## src/rtl/snoop_responder.sv

```systemverilog
// snoop_responder
//   Snooping coherence responder for a 4-block cache owned by processor
//   PROC_ID. It accepts one bus transaction at a time and looks up the
//   addressed block. Snoops that hit an exclusive block force a writeback
//   that lasts WB_CYCLES cycles. The resulting block state is committed
//   when the transaction leaves COMMIT. The local requester can also
//   write block states directly.
//
// Ports
//   clock, reset_n         clock; asynchronous active-low reset
//   bus_valid/msg/src/idx  snooped transaction (msg: 000 none, 001 read miss,
//                          010 write miss, 011 invalidate, 1xx reserved)
//   bus_ready              transaction accepted this cycle if bus_valid
//   cpu_wr_en/index/state  local block-state write (00 I, 01 S, 10 E, 11 bad)
//   line_state             block i state in bits [2i+1:2i]
//   writeback_block        snoop-forced writeback in progress
//   wb_index               block being written back (0 when idle)
//   abort_access           pulse: requester must retry after the writeback
//   snoop_done             pulse: transaction committed
//   cpu_wr_conflict        pulse: local write dropped (block busy)
//   proto_error            sticky protocol-violation flag
module snoop_responder #(
  parameter logic [1:0]  PROC_ID   = 2'b00,
  parameter int unsigned WB_CYCLES = 4
) (
  input  logic       clock,
  input  logic       reset_n,
  input  logic       bus_valid,
  input  logic [2:0] bus_msg,
  input  logic [1:0] bus_src,
  input  logic [1:0] bus_index,
  output logic       bus_ready,
  input  logic       cpu_wr_en,
  input  logic [1:0] cpu_wr_index,
  input  logic [1:0] cpu_wr_state,
  output logic [7:0] line_state,
  output logic       writeback_block,
  output logic [1:0] wb_index,
  output logic       abort_access,
  output logic       snoop_done,
  output logic       cpu_wr_conflict,
  output logic       proto_error
);

  typedef enum logic [1:0] {
    IDLE   = 2'b00,
    WB     = 2'b01,
    COMMIT = 2'b10
  } state_t;

  localparam logic [2:0] MSG_RD_MISS = 3'b001;
  localparam logic [2:0] MSG_WR_MISS = 3'b010;
  localparam logic [2:0] MSG_INVAL   = 3'b011;

  localparam logic [1:0] ST_I = 2'b00;
  localparam logic [1:0] ST_S = 2'b01;
  localparam logic [1:0] ST_E = 2'b10;
  localparam logic [1:0] ST_BAD = 2'b11;

  state_t     state, state_nx;
  logic [1:0] blk [4];

  // The snoop decision is resolved at acceptance. Only its outcome is kept,
  // not the raw message and source.
  logic [1:0] lat_index;
  logic [1:0] lat_final;
  logic       lat_change;
  logic [3:0] wb_cnt;

  logic       accept;
  logic       relevant;
  logic [1:0] cur_state;
  logic [1:0] dec_final;
  logic       dec_wb;
  logic       dec_err;
  logic       busy_hit;
  logic       cpu_apply;

  // Snoop decision based on the registered state of the addressed block.
  always_comb begin
    accept    = bus_valid && (state == IDLE);
    cur_state = blk[bus_index];
    relevant  = (bus_src != PROC_ID) &&
                ((bus_msg == MSG_RD_MISS) || (bus_msg == MSG_WR_MISS) ||
                 (bus_msg == MSG_INVAL));
    dec_final = cur_state;
    dec_wb    = 1'b0;
    dec_err   = 1'b0;
    if (relevant) begin
      case (cur_state)
        ST_S: begin
          if (bus_msg != MSG_RD_MISS) dec_final = ST_I;
        end
        ST_E: begin
          case (bus_msg)
            MSG_RD_MISS: begin
              dec_final = ST_S;
              dec_wb    = 1'b1;
            end
            MSG_WR_MISS: begin
              dec_final = ST_I;
              dec_wb    = 1'b1;
            end
            default: begin
              // Invalidate on an exclusive block: another owner cannot exist.
              dec_final = ST_I;
              dec_err   = 1'b1;
            end
          endcase
        end
        default: ;
      endcase
    end
  end

  // Local writes to the block held by an in-flight snoop are dropped, so the
  // commit in COMMIT never collides with a local write to the same block.
  always_comb begin
    busy_hit  = (state != IDLE) && (cpu_wr_index == lat_index);
    cpu_apply = cpu_wr_en && !busy_hit && (cpu_wr_state != ST_BAD);
  end

  always_ff @(posedge clock or negedge reset_n) begin
    if (!reset_n) state <= IDLE;
    else          state <= state_nx;
  end

  always_comb begin
    state_nx        = state;
    bus_ready       = 1'b0;
    writeback_block = 1'b0;
    wb_index        = '0;
    snoop_done      = 1'b0;
    case (state)
      IDLE: begin
        bus_ready = 1'b1;
        if (accept) state_nx = dec_wb ? WB : COMMIT;
      end
      WB: begin
        writeback_block = 1'b1;
        wb_index        = lat_index;
        if (wb_cnt <= 4'd1) state_nx = COMMIT;
      end
      COMMIT: begin
        snoop_done = 1'b1;
        state_nx   = IDLE;
      end
      default: state_nx = IDLE;
    endcase
  end

  always_ff @(posedge clock or negedge reset_n) begin
    if (!reset_n) begin
      for (int unsigned i = 0; i < 4; i++) blk[i] <= '0;
      lat_index       <= '0;
      lat_final       <= '0;
      lat_change      <= 1'b0;
      wb_cnt          <= '0;
      abort_access    <= 1'b0;
      cpu_wr_conflict <= 1'b0;
      proto_error     <= 1'b0;
    end else begin
      abort_access    <= accept && dec_wb;
      cpu_wr_conflict <= cpu_wr_en && busy_hit;
      if ((cpu_wr_en && (cpu_wr_state == ST_BAD)) || (accept && dec_err))
        proto_error <= 1'b1;

      if (accept) begin
        lat_index  <= bus_index;
        lat_final  <= dec_final;
        lat_change <= (dec_final != cur_state);
        wb_cnt     <= dec_wb ? 4'(WB_CYCLES) : '0;
      end else if ((state == WB) && (wb_cnt != '0)) begin
        wb_cnt <= wb_cnt - 4'd1;
      end

      if (cpu_apply) blk[cpu_wr_index] <= cpu_wr_state;
      // Only changed blocks are rewritten, so that a local write accepted on
      // the same edge as a no-op snoop is not overwritten with a stale value.
      if ((state == COMMIT) && lat_change) blk[lat_index] <= lat_final;
    end
  end

  always_comb begin
    line_state = '0;
    for (int unsigned i = 0; i < 4; i++) line_state[2*i +: 2] = blk[i];
  end

endmodule
```

## config.mk

```make
export PLATFORM = asap7
export DESIGN_NAME = snoop_responder
export DESIGN_NICKNAME = d
export VERILOG_FILES = /design/src/rtl/snoop_responder.sv
export SDC_FILE = /design/constraint.sdc
export NUM_CORES = 1
export LEC_CHECK = 0
export BUFFER_PORTS_ARGS = -buffer_cell BUFx4_ASAP7_75t_R
export CORE_UTILIZATION = 50
export CORNER = BC
export DETAILED_ROUTE_END_ITERATION = 12
export PLACE_DENSITY_LB_ADDON = 0.3
export REMOVE_ABC_BUFFERS = 1
export SLEW_MARGIN = 20
export SYNTH_ARGS = -nofsm -noshare
export SYNTH_HDL_FRONTEND = slang
export SYNTH_SLANG_ARGS = --single-unit
```

## constraint.sdc

```tcl
# times in ps, capacitances in fF
create_clock -name clock -period 160 [get_ports clock]
set_input_delay 32 -clock clock [delete_from_list [all_inputs] [get_ports clock]]
set_output_delay 32 -clock clock [all_outputs]
set_load 5 [all_outputs]
```

## asap7_excerpts/config.mk

```make
# From asap7/config.mk (excerpt)
# A value set with ?= is a default, which the design's own settings replace.
export DONT_USE_CELLS          = *x1p*_ASAP7* *xp*_ASAP7*
export DONT_USE_CELLS          += SDF* ICG*
export PLACE_DENSITY ?= 0.60
export MIN_ROUTING_LAYER       ?= M2
export MIN_CLK_ROUTING_LAYER   ?= M4
export MAX_ROUTING_LAYER       ?= M7
```

## asap7_excerpts/tech.lef

```lef
# From asap7/lef/asap7_tech_1x_201209.lef (excerpt)
LAYER M2
  TYPE ROUTING ;
  DIRECTION HORIZONTAL ;
  WIDTH 0.018 ;
  PITCH 0.045 0.036 ;
END M2
LAYER M3
  TYPE ROUTING ;
  DIRECTION VERTICAL ;
  PITCH 0.036 ;
  WIDTH 0.018 ;
END M3
LAYER M4
  TYPE ROUTING ;
  DIRECTION HORIZONTAL ;
  PITCH 0.048 ;
  WIDTH 0.024 ;
END M4
LAYER M5
  TYPE ROUTING ;
  DIRECTION VERTICAL ;
  PITCH 0.048 ;
  WIDTH 0.024 ;
END M5
LAYER M6
  TYPE ROUTING ;
  DIRECTION HORIZONTAL ;
  PITCH 0.064 ;
  WIDTH 0.032 ;
END M6
LAYER M7
  TYPE ROUTING ;
  DIRECTION VERTICAL ;
  PITCH 0.064 ;
  WIDTH 0.032 ;
  TYPE ROUTING ;
  DIRECTION VERTICAL ;
END M7
# From asap7/lef/asap7sc7p5t_28_R_1x_220121a.lef (excerpt)
SITE asap7sc7p5t
  CLASS CORE ;
  SIZE 0.054 BY 0.270 ;
END asap7sc7p5t
```

## asap7_excerpts/setRC.tcl

```tcl
# From asap7/setRC.tcl (excerpt)
# Resistance in kohm and capacitance in fF, per um of wire. Final timing uses extracted values instead.
set_layer_rc -layer M2 -resistance 4.62311E-02 -capacitance 1.84542E-01
set_layer_rc -layer M3 -resistance 3.63251E-02 -capacitance 1.53955E-01
set_layer_rc -layer M4 -resistance 2.03083E-02 -capacitance 1.89434E-01
set_layer_rc -layer M5 -resistance 1.93005E-02 -capacitance 1.71593E-01
set_layer_rc -layer M6 -resistance 1.18619E-02 -capacitance 1.76146E-01
set_layer_rc -layer M7 -resistance 1.25311E-02 -capacitance 1.47030E-01
set_wire_rc -signal -resistance 3.23151E-02 -capacitance 1.73323E-01
set_wire_rc -clock -resistance 5.13971E-02 -capacitance 1.44549E-01
```

## asap7_excerpts/cells.lib

```liberty
/* An excerpt, not the whole library; the values are those that the flow read. It holds, for a
   selection of cell families, the type with the most total area after synthesis of run 1. It also
   covers part of the worst setup path after layout of run 1. Some of that path's arcs have their
   delay table, in full. All files have the units and conditions of the first. Other cells,
   attributes and tables are omitted. */
/* asap7/lib/NLDM/asap7sc7p5t_INVBUF_RVT_FF_nldm_220122.lib.gz */
library (asap7sc7p5t_INVBUF_RVT_FF_nldm_211120) {
  delay_model : table_lookup;
  capacitive_load_unit (1,ff);
  leakage_power_unit : "1pW";
  time_unit : "1ps";
  voltage_unit : "1V";
  nom_temperature : 0;
  nom_voltage : 0.77;
  operating_conditions (PVT_0P77V_0C) {
    process : 1;
    temperature : 0;
    voltage : 0.77;
  }
  lu_table_template (delay_template_7x7_x1) {
    variable_1 : input_net_transition;
    variable_2 : total_output_net_capacitance;
  }
  cell (BUFx3_ASAP7_75t_R) {
    area : 0.08748;
    pin (Y) {
      direction : output;
      function : "A";
      timing () {
        related_pin : "A";
        timing_sense : positive_unate;
        timing_type : combinational;
        cell_fall (delay_template_7x7_x1) {
          index_1 ("5, 10, 20, 40, 80, 160, 320");
          index_2 ("1.44, 2.88, 5.76, 11.52, 23.04, 46.08, 92.16");
          values ( \
            "12.1753, 13.7857, 16.5021, 21.2998, 30.376, 48.2728, 83.9723", \
            "13.7892, 15.4008, 18.1104, 22.91, 31.9999, 49.9048, 85.5989", \
            "16.8735, 18.4813, 21.196, 26.0084, 35.091, 52.977, 88.6855", \
            "21.4569, 23.1935, 26.0286, 30.9357, 40.0614, 57.9568, 93.6266", \
            "27.9178, 29.7985, 32.795, 37.8172, 47.0131, 64.9496, 100.498", \
            "36.7644, 38.8452, 42.1467, 47.4446, 56.6964, 74.5096, 110.114", \
            "49.6091, 51.953, 55.6697, 61.3955, 71.0156, 88.8578, 124.479" \
          );
        }
      }
    }
    pin (A) {
      direction : input;
      capacitance : 0.693513;
    }
  }
  cell (INVx1_ASAP7_75t_R) {
    area : 0.04374;
    leakage_power () {
      value : 32.6162;
    }
    pin (Y) {
      direction : output;
      function : "!A";
    }
    pin (A) {
      direction : input;
      capacitance : 0.683716;
    }
  }
  cell (INVx3_ASAP7_75t_R) {
    area : 0.0729;
    pin (Y) {
      direction : output;
      function : "!A";
      timing () {
        related_pin : "A";
        timing_sense : negative_unate;
        timing_type : combinational;
        cell_rise (delay_template_7x7_x1) {
          index_1 ("5, 10, 20, 40, 80, 160, 320");
          index_2 ("1.44, 2.88, 5.76, 11.52, 23.04, 46.08, 92.16");
          values ( \
            "4.33433, 5.65107, 8.23892, 13.3623, 23.5217, 43.7981, 84.3737", \
            "5.52383, 7.24391, 9.95335, 15.153, 25.1597, 45.4934, 86.1484", \
            "7.22276, 9.47072, 13.0249, 18.538, 28.7518, 48.9035, 89.4119", \
            "9.57215, 12.661, 17.4437, 24.6843, 35.7871, 55.9873, 96.3347", \
            "12.9264, 17.0005, 23.4641, 32.9358, 47.7739, 70.1984, 110.854", \
            "17.9092, 23.2924, 31.8372, 44.9038, 64.3855, 94.2093, 139.247", \
            "25.3584, 32.4478, 43.6872, 61.1956, 87.5443, 127.245, 186.824" \
          );
        }
      }
    }
    pin (A) {
      direction : input;
      capacitance : 1.95945;
    }
  }
}
/* asap7/lib/NLDM/asap7sc7p5t_OA_RVT_FF_nldm_211120.lib.gz */
library (asap7sc7p5t_OA_RVT_FF_nldm_211120) {
  cell (OA211x2_ASAP7_75t_R) {
    area : 0.11664;
    leakage_power () {
      value : 109.87;
    }
    pin (Y) {
      direction : output;
      function : "(A1 * B * C) + (A2 * B * C)";
    }
    pin (A1) {
      direction : input;
      capacitance : 0.541166;
    }
    pin (A2) {
      direction : input;
      capacitance : 0.570419;
    }
    pin (B) {
      direction : input;
      capacitance : 0.437017;
    }
    pin (C) {
      direction : input;
      capacitance : 0.447261;
    }
  }
}
/* asap7/lib/NLDM/asap7sc7p5t_SIMPLE_RVT_FF_nldm_211120.lib.gz */
library (asap7sc7p5t_SIMPLE_RVT_FF_nldm_250407) {
  lu_table_template (delay_template_7x7) {
    variable_1 : input_net_transition;
    variable_2 : total_output_net_capacitance;
  }
  cell (AND3x1_ASAP7_75t_R) {
    area : 0.08748;
    pin (Y) {
      direction : output;
      function : "(A * B * C)";
      timing () {
        related_pin : "B";
        timing_sense : positive_unate;
        timing_type : combinational;
        cell_rise (delay_template_7x7) {
          index_1 ("5, 10, 20, 40, 80, 160, 320");
          index_2 ("0.72, 1.44, 2.88, 5.76, 11.52, 23.04, 46.08");
          values ( \
            "16.7725, 19.377, 23.8259, 31.8249, 47.072, 77.2787, 137.556", \
            "17.7186, 20.3156, 24.7689, 32.771, 48.0234, 78.2219, 138.515", \
            "19.5793, 22.1907, 26.653, 34.652, 49.9277, 80.1295, 140.418", \
            "22.2795, 24.9614, 29.5257, 37.6974, 53.023, 83.2383, 143.532", \
            "26.2325, 28.9676, 33.5729, 41.7565, 57.2065, 87.5833, 147.897", \
            "31.7725, 34.6854, 39.4779, 47.7063, 63.1082, 93.4879, 153.993", \
            "39.2848, 42.629, 47.7858, 56.3258, 71.9671, 102.407, 162.912" \
          );
        }
      }
    }
    pin (A) {
      direction : input;
      capacitance : 0.653322;
    }
    pin (B) {
      direction : input;
      capacitance : 0.612447;
    }
    pin (C) {
      direction : input;
      capacitance : 0.645417;
    }
  }
  cell (NAND2x1_ASAP7_75t_R) {
    area : 0.08748;
    cell_leakage_power : 73.0228;
    leakage_power () {
      value : 73.0228;
    }
    pin (Y) {
      direction : output;
      function : "(!A) + (!B)";
    }
    pin (A) {
      direction : input;
      capacitance : 1.07898;
    }
    pin (B) {
      direction : input;
      capacitance : 1.08055;
    }
  }
}
/* asap7/lib/NLDM/asap7sc7p5t_SEQ_RVT_FF_nldm_220123.lib */
library (asap7sc7p5t_SEQ_RVT_FF_nldm_220123) {
  cell (DFFASRHQNx1_ASAP7_75t_R) {
    area : 0.37908;
    leakage_power () {
      value : 190.671;
    }
    pin (QN) {
      direction : output;
      function : "IQN";
    }
    pin (CLK) {
      direction : input;
      capacitance : 0.503152;
    }
    pin (D) {
      direction : input;
      capacitance : 0.623429;
    }
    pin (RESETN) {
      direction : input;
      capacitance : 0.802909;
    }
    pin (SETN) {
      direction : input;
      capacitance : 1.16446;
    }
    ff (IQN,IQNN) {
      clear : "!SETN";
      clocked_on : "CLK";
      next_state : "!D";
      preset : "!RESETN";
    }
  }
}
```

Word-level counts from Yosys, hierarchy flattened
Index checks and enable logic that the tools add are counted.

$add $sub $neg: 1. Multipliers: 0. Div/mod/pow operators: 0. $lt $le $gt $ge: 6. Equality and inequality tests: 14. Shifts and indexed selects: 0. Multiplexer cells: 32. Bitwise logic cells: 3. Reduce and logical (&&, ||, !) cells: 24.

Operators with widths (count): $mux W2 (10); $bwmux W8 (2); $mux W8 (2); $logic_and A1 B1 Y1 (13); $mux W1 (10); $ge A3 B3 Y1 const B (3); $not A2 Y3 (3); $demux W2 S2 (2); $mux W4 (2); $pmux W2 S2 (2); $eq A2 B2 Y1 const B (3); $eq A3 B2 Y1 const B (2); $lt A3 B1 Y1 const B (2); $ne A2 B2 Y1 const B (3); $reduce_bool A2 Y1 (3); $bmux W2 S2 (1); $eq A2 B1 Y1 const B (2); $le A4 B1 Y1 const B (1); $reduce_bool A4 Y1 (1); $sub A4 B1 Y4 const B (1); $eq A3 B1 Y1 const B (1); $logic_or A1 B1 Y1 (3); $mux W3 (1); $ne A3 B1 Y1 const B (1); other kinds (6) (6).

Register bits after elaboration: 22. Latch bits: 0. Bits in writable memories: 0. Memory bits (read-only): 0. Bits of input ports: 15. Word-level logic and storage cells: 92. Memories: 0.

Longest topological paths before layout
Gate-level depths: netlist of run 1.

Depth in word-level cells: 10. Depth in mapped cells: 7. Depth with buffers taken out: 5.

Worst setup path after synthesis of run 1
OpenSTA, ideal clock, no wires.

Path type: flip-flop to flip-flop. Start: reg lat_index[0]. End: reg blk (netlist bit line_state[5]). Setup time: 15.0 ps. Data arrival time: 170.8 ps. Setup slack: -25.8 ps. Cell stages (with the launch flop): 7. Buffers on the path: 1. Period minus slack after synthesis: 185.8 ps. Path through: DFFASRHQNx1 > XNOR2x2 > OR3x1 > BUFx6f > AO21x1 > OA211x2 > AOI21x1.

Longest elaborated chain between the ends: 8. Elaborated cells on any way between the ends: 14. Those cells by class: order compare: 2; eq/ne: 1; mux: 5; bitwise: 1; reduce/logical: 5.

RTL lines: from (decl) (RTL line 65) `logic [1:0] lat_index;`; from (signal assigned) (RTL line 169) `lat_index <= bus_index;`; branches (longest 7 deep; another with $ge A3 B3 Y1); $mux W8 * (RTL line 180) `if ((state == COMMIT) && lat_change) blk[lat_index] <= lat_final;`; to (signal, indexed assignment) (RTL line 177) `if (cpu_apply) blk[cpu_wr_index] <= cpu_wr_state;`; to (signal, indexed assignment) (RTL line 180); to (decl) (RTL line 61) `logic [1:0] blk [4];`.

Every way passes the cells marked *. A chain may end at the register's enable or synchronous reset.

Worst setup path after layout of run 1
Start: reg state[0]. End: out wb_index[1].

Longest elaborated chain between the ends: 2.

RTL lines: from (decl) (RTL line 60) `state_t state, state_nx;`; from (signal assigned) (RTL line 125) `else state <= state_nx;`; $eq A2 B1 Y1 (RTL line 134) `case (state)`; $mux W2 (RTL line 134); to (decl) (RTL line 38) `output logic [1:0] wb_index,`.

No other way between the ends.

Cells and area after synthesis of run 1, for the excerpt's cell types
Instances and area: DFFASRHQNx1 (count 22, total area 8.340 µm²); NAND2x1 (count 17, total area 1.487 µm²); INVx1 (count 30, total area 1.312 µm²); OA211x2 (count 10, total area 1.166 µm²); AND3x1 (count 12, total area 1.050 µm²); BUFx3 (count 1, total area 0.087 µm²); types not in the excerpt (25) (count 74, total area 7.742 µm²); total (count 166, total area 21.185 µm²).

Worst setup path after layout of run 1, arc by arc
Loads are pin plus wire capacitance. Wire resistance can move a delay away from a plain table lookup.

Path type: flip-flop to output port. Launch clock arrival: 36.1 ps.

Arc by arc: DFFASRHQNx1 (arc CLK -> QN, transitions rise -> fall, input wire delay 0.0 ps, slew at the input 29.5 ps, load capacitance 1.55 fF, cell delay 47.2 ps); BUFx3 (arc A -> Y, transitions fall -> fall, input wire delay 0.1 ps, slew at the input 19.7 ps, load capacitance 2.94 fF, cell delay 18.3 ps); INVx3 (arc A -> Y, transitions fall -> rise, input wire delay 0.4 ps, slew at the input 8.8 ps, load capacitance 2.92 fF, cell delay 6.8 ps); BUFx6f (arc A -> Y, transitions rise -> rise, input wire delay 0.2 ps, slew at the input 8.4 ps, load capacitance 1.85 fF, cell delay 11.6 ps); AND3x1 (arc B -> Y, transitions rise -> rise, input wire delay 0.1 ps, slew at the input 5.2 ps, load capacitance 1.67 fF, cell delay 20.0 ps); BUFx6f (arc A -> Y, transitions rise -> rise, input wire delay 0.2 ps, slew at the input 14.8 ps, load capacitance 5.19 fF, cell delay 15.2 ps).

Data arrival time: 156.7 ps. Required time: 128.0 ps. Setup slack: -28.7 ps.

==> results of run 1 <==
## worst max-delay path, delay by kind of cell, from the launching register on
family	cells	cell delay, ps
buf+inv	4	52
simple gates	1	20
flops	1	47
## Yosys cell counts (all sizes together)
cell / instances
AND5: 2
TIEHI: 1
OA21: 2
AOI21: 8
AO32: 1
NAND2: 17
XNOR2: 4
OR3: 10
AO22: 1
OA22: 1
NOR2: 4
AO221: 1
AND3: 12
AND4: 4
AO21: 12
DFFASRHQN: 22
AND2: 8
OA211: 10
AOI22: 1
OR2: 3
OAI21: 1
AOI211: 1
OR4: 2
NOR3: 1
BUF: 6
INV: 30
OR5: 1
## report_power, final
group | switching [W] | internal [W] | total, W | leakage (nW)
combinational | 0.000286 | 0.000340 | 0.000626 | 16.4
sequential | 0.0000515 | 0.000244 | 0.000295 | 2.43
clock | 0.0000691 | 0.0000293 | 0.0000985 | 0.179
## registers in the layout, indices dropped and copies added, names as in the netlist
name / flops
wb_cnt: 4
cpu_wr_conflict: 1
lat_final: 2
state: 2
lat_index: 2
abort_access: 1
line_state: 8
proto_error: 1
lat_change: 1
## path summary, 6_finish.rpt
| path | slack, ps | from | endpoint |
|---|---|---|---|
| setup / recovery | -29 | state[0] | wb_index[1] |
| hold / removal | 7 | reset_n | cpu_wr_conflict |
| setup reg to reg | -18 | lat_index[1] | line_state[6] |
| hold reg to reg | 50 | lat_final[1] | line_state[1] |
| max in group asynchronous | 137 | reset_n | line_state[3] |
| min in group clock | 13 | cpu_wr_en | cpu_wr_conflict |
## cells by family (layout without fill, tap and decap cells)
logic type	count (synthesis)	after routing	share of synthesized area, %
AND/OR/NAND/NOR	64	65	27.9
AO/OA/AOI/OAI	39	39	20.5
buffers and inverters	36	107	9.02
flip-flops	22	22	39.4
XOR/XNOR	4	4	3.03
other	1	22	0.206
## metrics by stage
stage | utilization [%] | setup slack [ps] | power [W] | instances
after global routing | 78.3 | -34.5 | 0.00105 | 305
after detailed placement | 71.3 | -29.9 | 0.000833 | 289
after CTS | 77.0 | -31.2 | 0.000988 | 304
final | 78.3 | -28.7 | 0.00102 | 305
after floorplan | - | -39.4 | 0.000629 | 181
after global placement | 71.3 | -26.2 | 0.000828 | 289
## layout make-up
type                            instances  area (um^2)
Multi-Input combinational cell        108         11.6
Clock inverter                          1       0.0729
Fill cell                             192         8.72
Timing Repair Buffer                   73         7.57
Inverter                               30         1.43
Tap cell                               46         1.34
Sequential cell                        22         8.34
Clock buffer                            3        0.219
Tie cell                               22        0.962
## what timing repair did
action	CTS	global route
gates cloned	1	0
pin swaps	24	10
hold buffers	1	0
setup buffers	9	1
endpoints found under the hold margin	22	0
resized for setup	31	14
endpoints found under the setup margin	28	28
## routing by layer
metal / share of wire, % / wire [um] / global-route usage [%]
M2: 31 / 155 / 17.8
M3: 53 / 267 / 19.2
M4: 11 / 53 / 2.03
M5: 5.0 / 25 / 4.38
M6: 0 / 0 / 0
M7: 0 / 0 / 0
==> impl_results.md, run 1 <==
* Status: complete, but fails checks
* Failing checks: setup timing
* Relative slew margins at between 80% and 90%
* Final Cell Area at ~32 um^2
* CTS buffer count at 3
* Gpl congestion at 0.511
* Max VDD drop at about 0.012 V
* Period utilization at 118%
* Vias/cell at between 6 and 7
* Hold crit path type: in -> async
* Reg2Reg Depth at 5
* Row cnt at 23
* Share of layout cells above drive strength 1 at between 40% and 50%
* Area leader, netlist: DFFASRHQNx1
* PortBufs at 30
* Largest net degree at the start of global routing at 23
* Avg Cell Area, Syn at 0.128 um^2
* Most frequent cells in the layout: 36 x BUFx3, 23 x INVx1, 22 x DFFASRHQNx1, 22 x TIEHIx1, 20 x BUFx4
* First-pass GRT wire length at between 700 and 800 um
* Clk Latency, worst-skew pair at ~36 ps
* Most used cell, CP: BUFx6f
* Slowest cell on crit path: DFFASRHQNx1
* Worst-path clk slew at 29 ps
* Top cells by area, synth: DFFASRHQNx1 39%, NAND2x1 7.0%, INVx1 6.2%
* Crit Path Max Fanout at 3
* Post-Route WL at 502 um
* Starting density of the core at ~53%
* Fin nets at between 200 and 300
* WP data arrival at between 150 and 200 ps
* Min Tclk post-route at 189 ps
* Total grt overflow at 0
* Core Area at between 40 and 50 um^2
* Worst path cell trace: BUFx3 > INVx3 > BUFx6f > AND3x1 > BUFx6f
* Post-detail-place hpwl at approximately 370 um
* Drt drc at 0
* Endpoint class of the critical path: output pin
* Die area at between 70 and 80 um^2
* Sequential fraction of the synthesis area at 39.4%
* Mapped Area at roughly 21 um^2
* Synth-to-Final Area Change at 48.8%
* Yosys warning count at 1
* Most common cell after layout, fill and taps aside: BUFx3
* DRT iter0 DRCs at 20
* Critical path startpoint category: register
* Slew Viols, Final at 0
* Final setup fails at 20
* Pleak at approximately 19 nW
* CP Class: reg -> out
* Worst Path Required at 128 ps
* First drt pass iteration count at 3
* Total track usage at between 8 and 9%
* Vias at 1,868
* Routed len/inst at approximately 1.6 um
* Post-DP Area at 28.7 um^2
* Setup tns final at -294 ps
* Antenna diodes at 0
* Synth cell types at 31
* Die width at ~8.5 um
* Fin worst setup slack at -28.7 ps
* Clock skew at about 2.7 ps
* Post-Synthesis Cells at 166
* Hold WS at about 7.4 ps
* Worst Tran Pin Value at 58.2 ps
* Antenna viol nets, final at 0
* Clock sink count at 22
* Htree depth at 1
* Die Y at about 8.5 um
* Max-cap violations at 0
* Clock tree buffer depth at 2
* Max Clock Freq at ~5300 MHz
* Max incr delay on CP at ~47 ps
* Fin. Hold Viols at 0
* Pwr dens at between 30,000 and 40,000 mW/mm^2
* Io pins at 31
* CTS tree: done
* Vias in the first global route at around 1,800
* RSZ-0062 raised after global routing: yes
* Root Buffer: BUFx2
* #FFs+latches synth at 22
* Post-synth top area share at approximately two fifths
No activity file was read; power rests on OpenSTA's default activity.
==> run 2: changes to the inputs <==
--- a/config.mk
+++ b/config.mk
@@ -5,8 +5,9 @@
 export SDC_FILE = /design/constraint.sdc
 export NUM_CORES = 1
 export LEC_CHECK = 0
+export ABC_AREA = 1
 export BUFFER_PORTS_ARGS = -buffer_cell BUFx4_ASAP7_75t_R
-export CORE_UTILIZATION = 50
+export CORE_UTILIZATION = 51
 export CORNER = BC
 export DETAILED_ROUTE_END_ITERATION = 12
 export PLACE_DENSITY_LB_ADDON = 0.3
==> constraint.sdc (replaced) <==
# times in ps, capacitances in fF
create_clock -name clock -period 150 [get_ports clock]
set_input_delay 30 -clock clock [delete_from_list [all_inputs] [get_ports clock]]
set_output_delay 30 -clock clock [all_outputs]
set_load 5 [all_outputs]
==> impl_results.md, run 2 <==
* Mapped Area at between 20 and 25 um^2
* Die width at a little under 9 um
* Synth-to-Final Area Change at 46.1%
* Sequential fraction of the synthesis area at between 30% and 40%
* Cell with the most instances after synthesis: NOR2x1
* Post-detail-place hpwl at 359 um
* Pre-CTS setup slack at -19.8 ps
* PortBufs at 30
* Root Buffer: BUFx2
* Gpl congestion at roughly 0.5
* Largest net degree at the start of global routing at 23
* Die Y at between 8 and 9 um
* Yosys warning count at 1
* First-pass GRT wire length at 782 um
* Post-synth top area share at a little over a third
* Min Tclk post-route at ~180 ps
* Endpoint class of the critical path: output pin
* M4 WL at 38 um
* Fin nets at roughly 300
* Routed len/inst at around 1.4 um
* Pleak at 19.8 nW
* Htree depth at 1
* Area leader, netlist: DFFASRHQNx1
* #FFs+latches synth at 22
* Placed Cells at between 300 and 400
* First drt pass iteration count at 2
* Max Clock Freq at about 5500 MHz
* Final Cell Area at between 30 and 40 um^2
* Clock sink count at 22
* Slew Viols, Final at 0
* Relative slew margins at between 80 and 90%
* Share of layout cells above drive strength 1 at about two fifths
* Most frequent cells in the layout: 49 x NOR2x1, 43 x BUFx3, 24 x INVx1, 22 x DFFASRHQNx1, 22 x TIEHIx1
* Max VDD drop at between 0.006 and 0.007 V
* Worst Path Required at around 120 ps
* Antenna diodes at 0
* WP data arrival at between 150 and 200 ps
* Clock tree buffer depth at 2
* Critical path startpoint category: register
* Post-Route WL at 463 um
* Period utilization at 122%
* Worst Tran Pin Value at 47.5 ps
* Top cells by area, synth: DFFASRHQNx1 36%, NOR2x1 19%, OAI21x1 8.6%
* WL M3 at around 250 um
* Total track usage at 7.85%
* Clock skew at between 3 and 4 ps
* Total grt overflow at 0
* Max layer used: M5
* Avg Cell Area, Syn at 0.122 um^2
* Fin. Hold Viols at 0
* Die area at approximately 76 um^2
* Non-filler cells, final at roughly 340
* Starting density of the core at a little over half
* Fin worst setup slack at -32.3 ps
* Failing checks: setup timing
* Pwr dens at 31,200 mW/mm^2
* WL M2 at between 150 and 200 um
* Final setup fails at 33
* Max-cap violations at 0
* Core Area at between 40 and 50 um^2
* Io pins at 31
* Antenna viol nets, final at 0
* Vias at ~1,800
* Post-DP Area at about 30 um^2
* DRT iter0 DRCs at 25
* Worst-path clk slew at around 29 ps
* Row cnt at 24
* Hold crit path type: in -> async
* Post-layout util at 78.2%
* Commonest cells in the netlist: 50 x NOR2x1, 34 x INVx1, 22 x DFFASRHQNx1
* Synth cell types at 29
* Drt drc at 0
* Ys flop type: DFFASRHQNx1
* CTS tree: done
* RSZ-0062 raised after global routing: yes
* Most common cell after layout, fill and taps aside: NOR2x1
* Vias in the first global route at between 1,500 and 2,000
* CTS buffer count at 3
* Post-synth ARST share at 100%
* Crit Path Max Fanout at 5
* Post-Synthesis Cells at 189
* Status: complete, but fails checks
* Max reg flops at 8
* Vias/cell at around 5.4
* Clk Latency, worst-skew pair at 36 ps
* CP Class: reg -> out
[run 2: changes by cell type in the layout (fill, tap and decap cells not counted), sizes merged, moves of 6 or more]
| cell | delta |
|---|---|
| NOR2 | +46 |
| OA211 | -9 |
| OR3 | -9 |
| AND3 | -9 |
| BUF | +6 |
| OAI21 | +16 |
| INV | +7 |
[run 2: kinds of logic (layout without fill, tap and decap cells)]
| logic type | Yosys count | after routing | synth area share, % |
|---|---|---|---|
| simple gates | 82 | 83 | 33.2 |
| xor+xnor | 3 | 3 | 2.09 |
| compound gates | 38 | 38 | 17.9 |
| other cells | 1 | 22 | 0.190 |
| flops | 22 | 22 | 36.2 |
| buf+inv | 43 | 120 | 10.3 |
[run 2: path summary, 6_finish.rpt]
path                             from              end  slack (ps)  cells after the start
min reg2reg                lat_change       lat_change          48                      1
max reg2reg                  state[1]    line_state[1]         -23                      5
max                          state[0]      wb_index[0]         -32                      5
min in group clock          cpu_wr_en  cpu_wr_conflict          14                      3
max in group asynchronous     reset_n    line_state[1]         128                      2
min                           reset_n        wb_cnt[0]           6                      2
[run 2: metal layers]
metal  up-vias  track usage, %
M7           -               0
M6           0               0
M5           0            2.86
M4          18            1.66
M3          89            17.5
M2         953            15.8
M1         761               -
[run 2: worst max-delay path, stage by stage, from the launching register on]
cell,delay (ps)
DFFASRHQNx1,50
INVx2,9
BUFx6f,13
NAND2x2,13
NOR2x1,13
BUFx6f,16
[run 2: what timing repair did]
| item | 4_1_cts | 5_1_grt |
|---|---|---|
| pin swaps | 10 | 1 |
| endpoints found under the setup margin | 29 | 34 |
| cloned | 1 | 0 |
| setup buffers | 12 | 2 |
| hold buffers | 1 | 0 |
| endpoints found under the hold margin | 22 | 0 |
| gates resized for setup | 42 | 2 |
[run 2: through the flow]
step | total power (W) | TNS (ps) | hold WS (ps)
finish | 0.00105 | -453 | 6.01
global route | 0.00108 | -576 | 6.35
CTS | 0.00104 | -442 | 7.39
detailed placement | 0.000813 | -258 | 38.7
global placement | 0.000809 | -249 | 38.7
floorplan | 0.000615 | -414 | 13.1
[run 2: final cells by class]
cell class              count  area, um^2
multi-input cells         124        12.6
fillers                   204        9.40
inverters                  38        1.88
well taps                  48        1.40
clock buffers               4       0.394
tie cells                  22       0.962
repair buffers             78        8.05
flip-flops and latches     22        8.34
[run 2: power by group]
| part | switching [W] | leakage, nW | internal (W) |
|---|---|---|---|
| Clock | 0.0000689 | 0.283 | 0.0000573 |
| Sequential | 0.0000589 | 2.44 | 0.000252 |
| Combinational | 0.000293 | 17.1 | 0.000320 |
==> run 3: changes to the inputs <==
--- a/config.mk
+++ b/config.mk
@@ -7,7 +7,7 @@
 export LEC_CHECK = 0
 export ABC_AREA = 1
 export BUFFER_PORTS_ARGS = -buffer_cell BUFx4_ASAP7_75t_R
-export CORE_UTILIZATION = 51
+export CORE_UTILIZATION = 53
 export CORNER = BC
 export DETAILED_ROUTE_END_ITERATION = 12
 export PLACE_DENSITY_LB_ADDON = 0.3
==> constraint.sdc (replaced) <==
# times in ps, capacitances in fF
create_clock -name clock -period 232 [get_ports clock]
set_input_delay 46.4 -clock clock [delete_from_list [all_inputs] [get_ports clock]]
set_output_delay 46.4 -clock clock [all_outputs]
set_load 5 [all_outputs]
==> impl_results.md, run 3 (synthesis results as in run 2) <==
* Max reg flops at 8
* Max Clock Freq at around 4500 MHz
* Sw Ratio at between 40% and 50%
* Area of the multi-input gates at between 10 and 15 um^2
* Period utilization at 95.2%
* Fin. Hold Viols at 0
* Hold_buf cts at 0
* Hold crit path type: in -> async
* PortBufs at 30
* First-pass GRT wire length at approximately 650 um
* Io pins at 31
* RSZ-0062 raised after global routing: no
* Most common cell after layout, fill and taps aside: NOR2x1
* Critical path startpoint category: register
* Final Cell Area at between 20 and 30 um^2
* Row cnt at 24
* Root Buffer: BUFx2
* Post-detail-place hpwl at approximately 320 um
* Endpoint class of the critical path: output pin
* Int Power at between 0.0003 and 0.0004 W
* Status: finished, final reports clean
* Most frequent cells in the layout: 50 x NOR2x1, 34 x INVx1, 30 x BUFx4, 22 x DFFASRHQNx1, 22 x TIEHIx1
* CTS buffer count at 3
* Tot Pwr at approximately 0.00055 W
* Antenna diodes at 0
* Worst Tran Pin Value at 53.4 ps
* Gpl congestion at 0.502
* Pleak at 13.9 nW
* Power share of the clock group at approximately 15%
* Post-DP Area at 27.9 um^2
* Min Tclk post-route at about 220 ps
* Routed len/inst at about 1.3 um
* Final setup fails at 0
* Reg power frac at between 30% and 40%
* Starting density of the core at between 50% and 60%
* DRT iter0 DRCs at 3
* First drt pass iteration count at 2
* Core Area at between 40 and 50 um^2
* Gates resized, CTS repair at 0
* Worst-path clk slew at ~28 ps
* Antenna viol nets, final at 0
* Post-layout util at between 60% and 70%
* Die area at roughly 74 um^2
* Clk Latency, worst-skew pair at 35 ps
* Filler cells at 257
* WP data arrival at 174 ps
* Clock tree buffer depth at 2
* Comb pwr share at a little under half
* Clock skew at about 3.0 ps
* Fin nets at approximately 260
* Vias at 1,595
* Max-cap violations at 0
* Clock sink count at 22
* # Post-CTS Setup Buffers at 0
* Pwr dens at ~20,000 mW/mm^2
* Synth-to-Final Area Change at 23.1%
* FF/Latch Area at about 8.3 um^2
* Relative slew margins at about 83%
* Reg2Reg Depth at 5
* Largest net degree at the start of global routing at 23
* Hold WS at 14.1 ps
* CP Class: reg -> out
* Post-Route WL at about 380 um
* Max VDD drop at 0.00349 V
* Worst Path Required at ~190 ps
* Vias in the first global route at approximately 1,500
* Setup tns final at 0 ps
* Die width at about 8.6 um
* Slew Viols, Final at 0
* Total track usage at ~6.8%
* Share of layout cells above drive strength 1 at a little under a quarter
* CTS tree: done
* Vias/cell at roughly 5.5
* Crit Path Max Fanout at 8
* Htree depth at 1
* Switch Pwr at 0.000235 W
* Die Y at between 8 and 9 um
* Total grt overflow at 0
* Drt drc at 0
run 3: cell count changes in the layout (fill, tap and decap cells not counted), moves of 2 or more:
cell,previous run,this run
INVx2,13,3
INVx1,24,34
NAND2x2,4,1
BUFx4,17,30
NAND2x1,11,13
BUFx3,43,2
BUFx6f,17,0
run 3: final timing paths:
path / end / slack (ps) / from
max in group asynchronous: lat_final[0] / 207 / reset_n
hold reg to reg: line_state[7] / 43 / line_state[7]
min in group clock: cpu_wr_conflict / 29 / cpu_wr_en
hold / removal: line_state[2] / 14 / reset_n
setup / recovery: wb_index[0] / 11 / state[1]
setup reg to reg: line_state[1] / 42 / state[1]
run 3: per-stage QoR:
| step | setup slack (ps) | cells |
|---|---|---|
| 2_1_floorplan | 50.3 | 205 |
| 3_3_place_gp | 44.6 | 285 |
| 3_5_place_dp | 43.4 | 285 |
| 4_1_cts | 10.8 | 289 |
| 5_1_grt | 4.80 | 289 |
| 6_report | 11.2 | 289 |
run 3: final cells by class:
cell class	count	share of cell area, %
multi-input combinational	123	43.3
tie	22	3.40
timing repair buffer	32	11.4
tap	48	4.94
sequential	22	29.4
inverter	38	6.12
clock buffer	4	1.39
run 3: worst max-delay path, cell delays in order (launching register included):
cell,delay (ps)
DFFASRHQNx1,66
NAND2x1,36
NOR2x1,11
BUFx4,24
run 3: power groups by stage:
| stage | Sequential (W) | Clock (W) | Combinational, W |
|---|---|---|---|
| finish | 0.000213 | 0.0000809 | 0.000256 |
| floorplan | 0.000212 | 0 | 0.000186 |
| CTS | 0.000213 | 0.0000822 | 0.000258 |
| global placement | 0.000216 | 0 | 0.000256 |
| global route | 0.000216 | 0.0000863 | 0.000266 |
| detailed placement | 0.000217 | 0 | 0.000257 |
run 3: per-layer routing:
layer | global-route usage [%] | vias to the layer above | wire length (um)
M1 | - | 666 | -
M2 | 14.0 | 823 | 136
M3 | 13.4 | 87 | 185
M4 | 2.47 | 19 | 44
M5 | 2.99 | 0 | 18
M6 | 0 | 0 | 0
M7 | 0 | - | 0
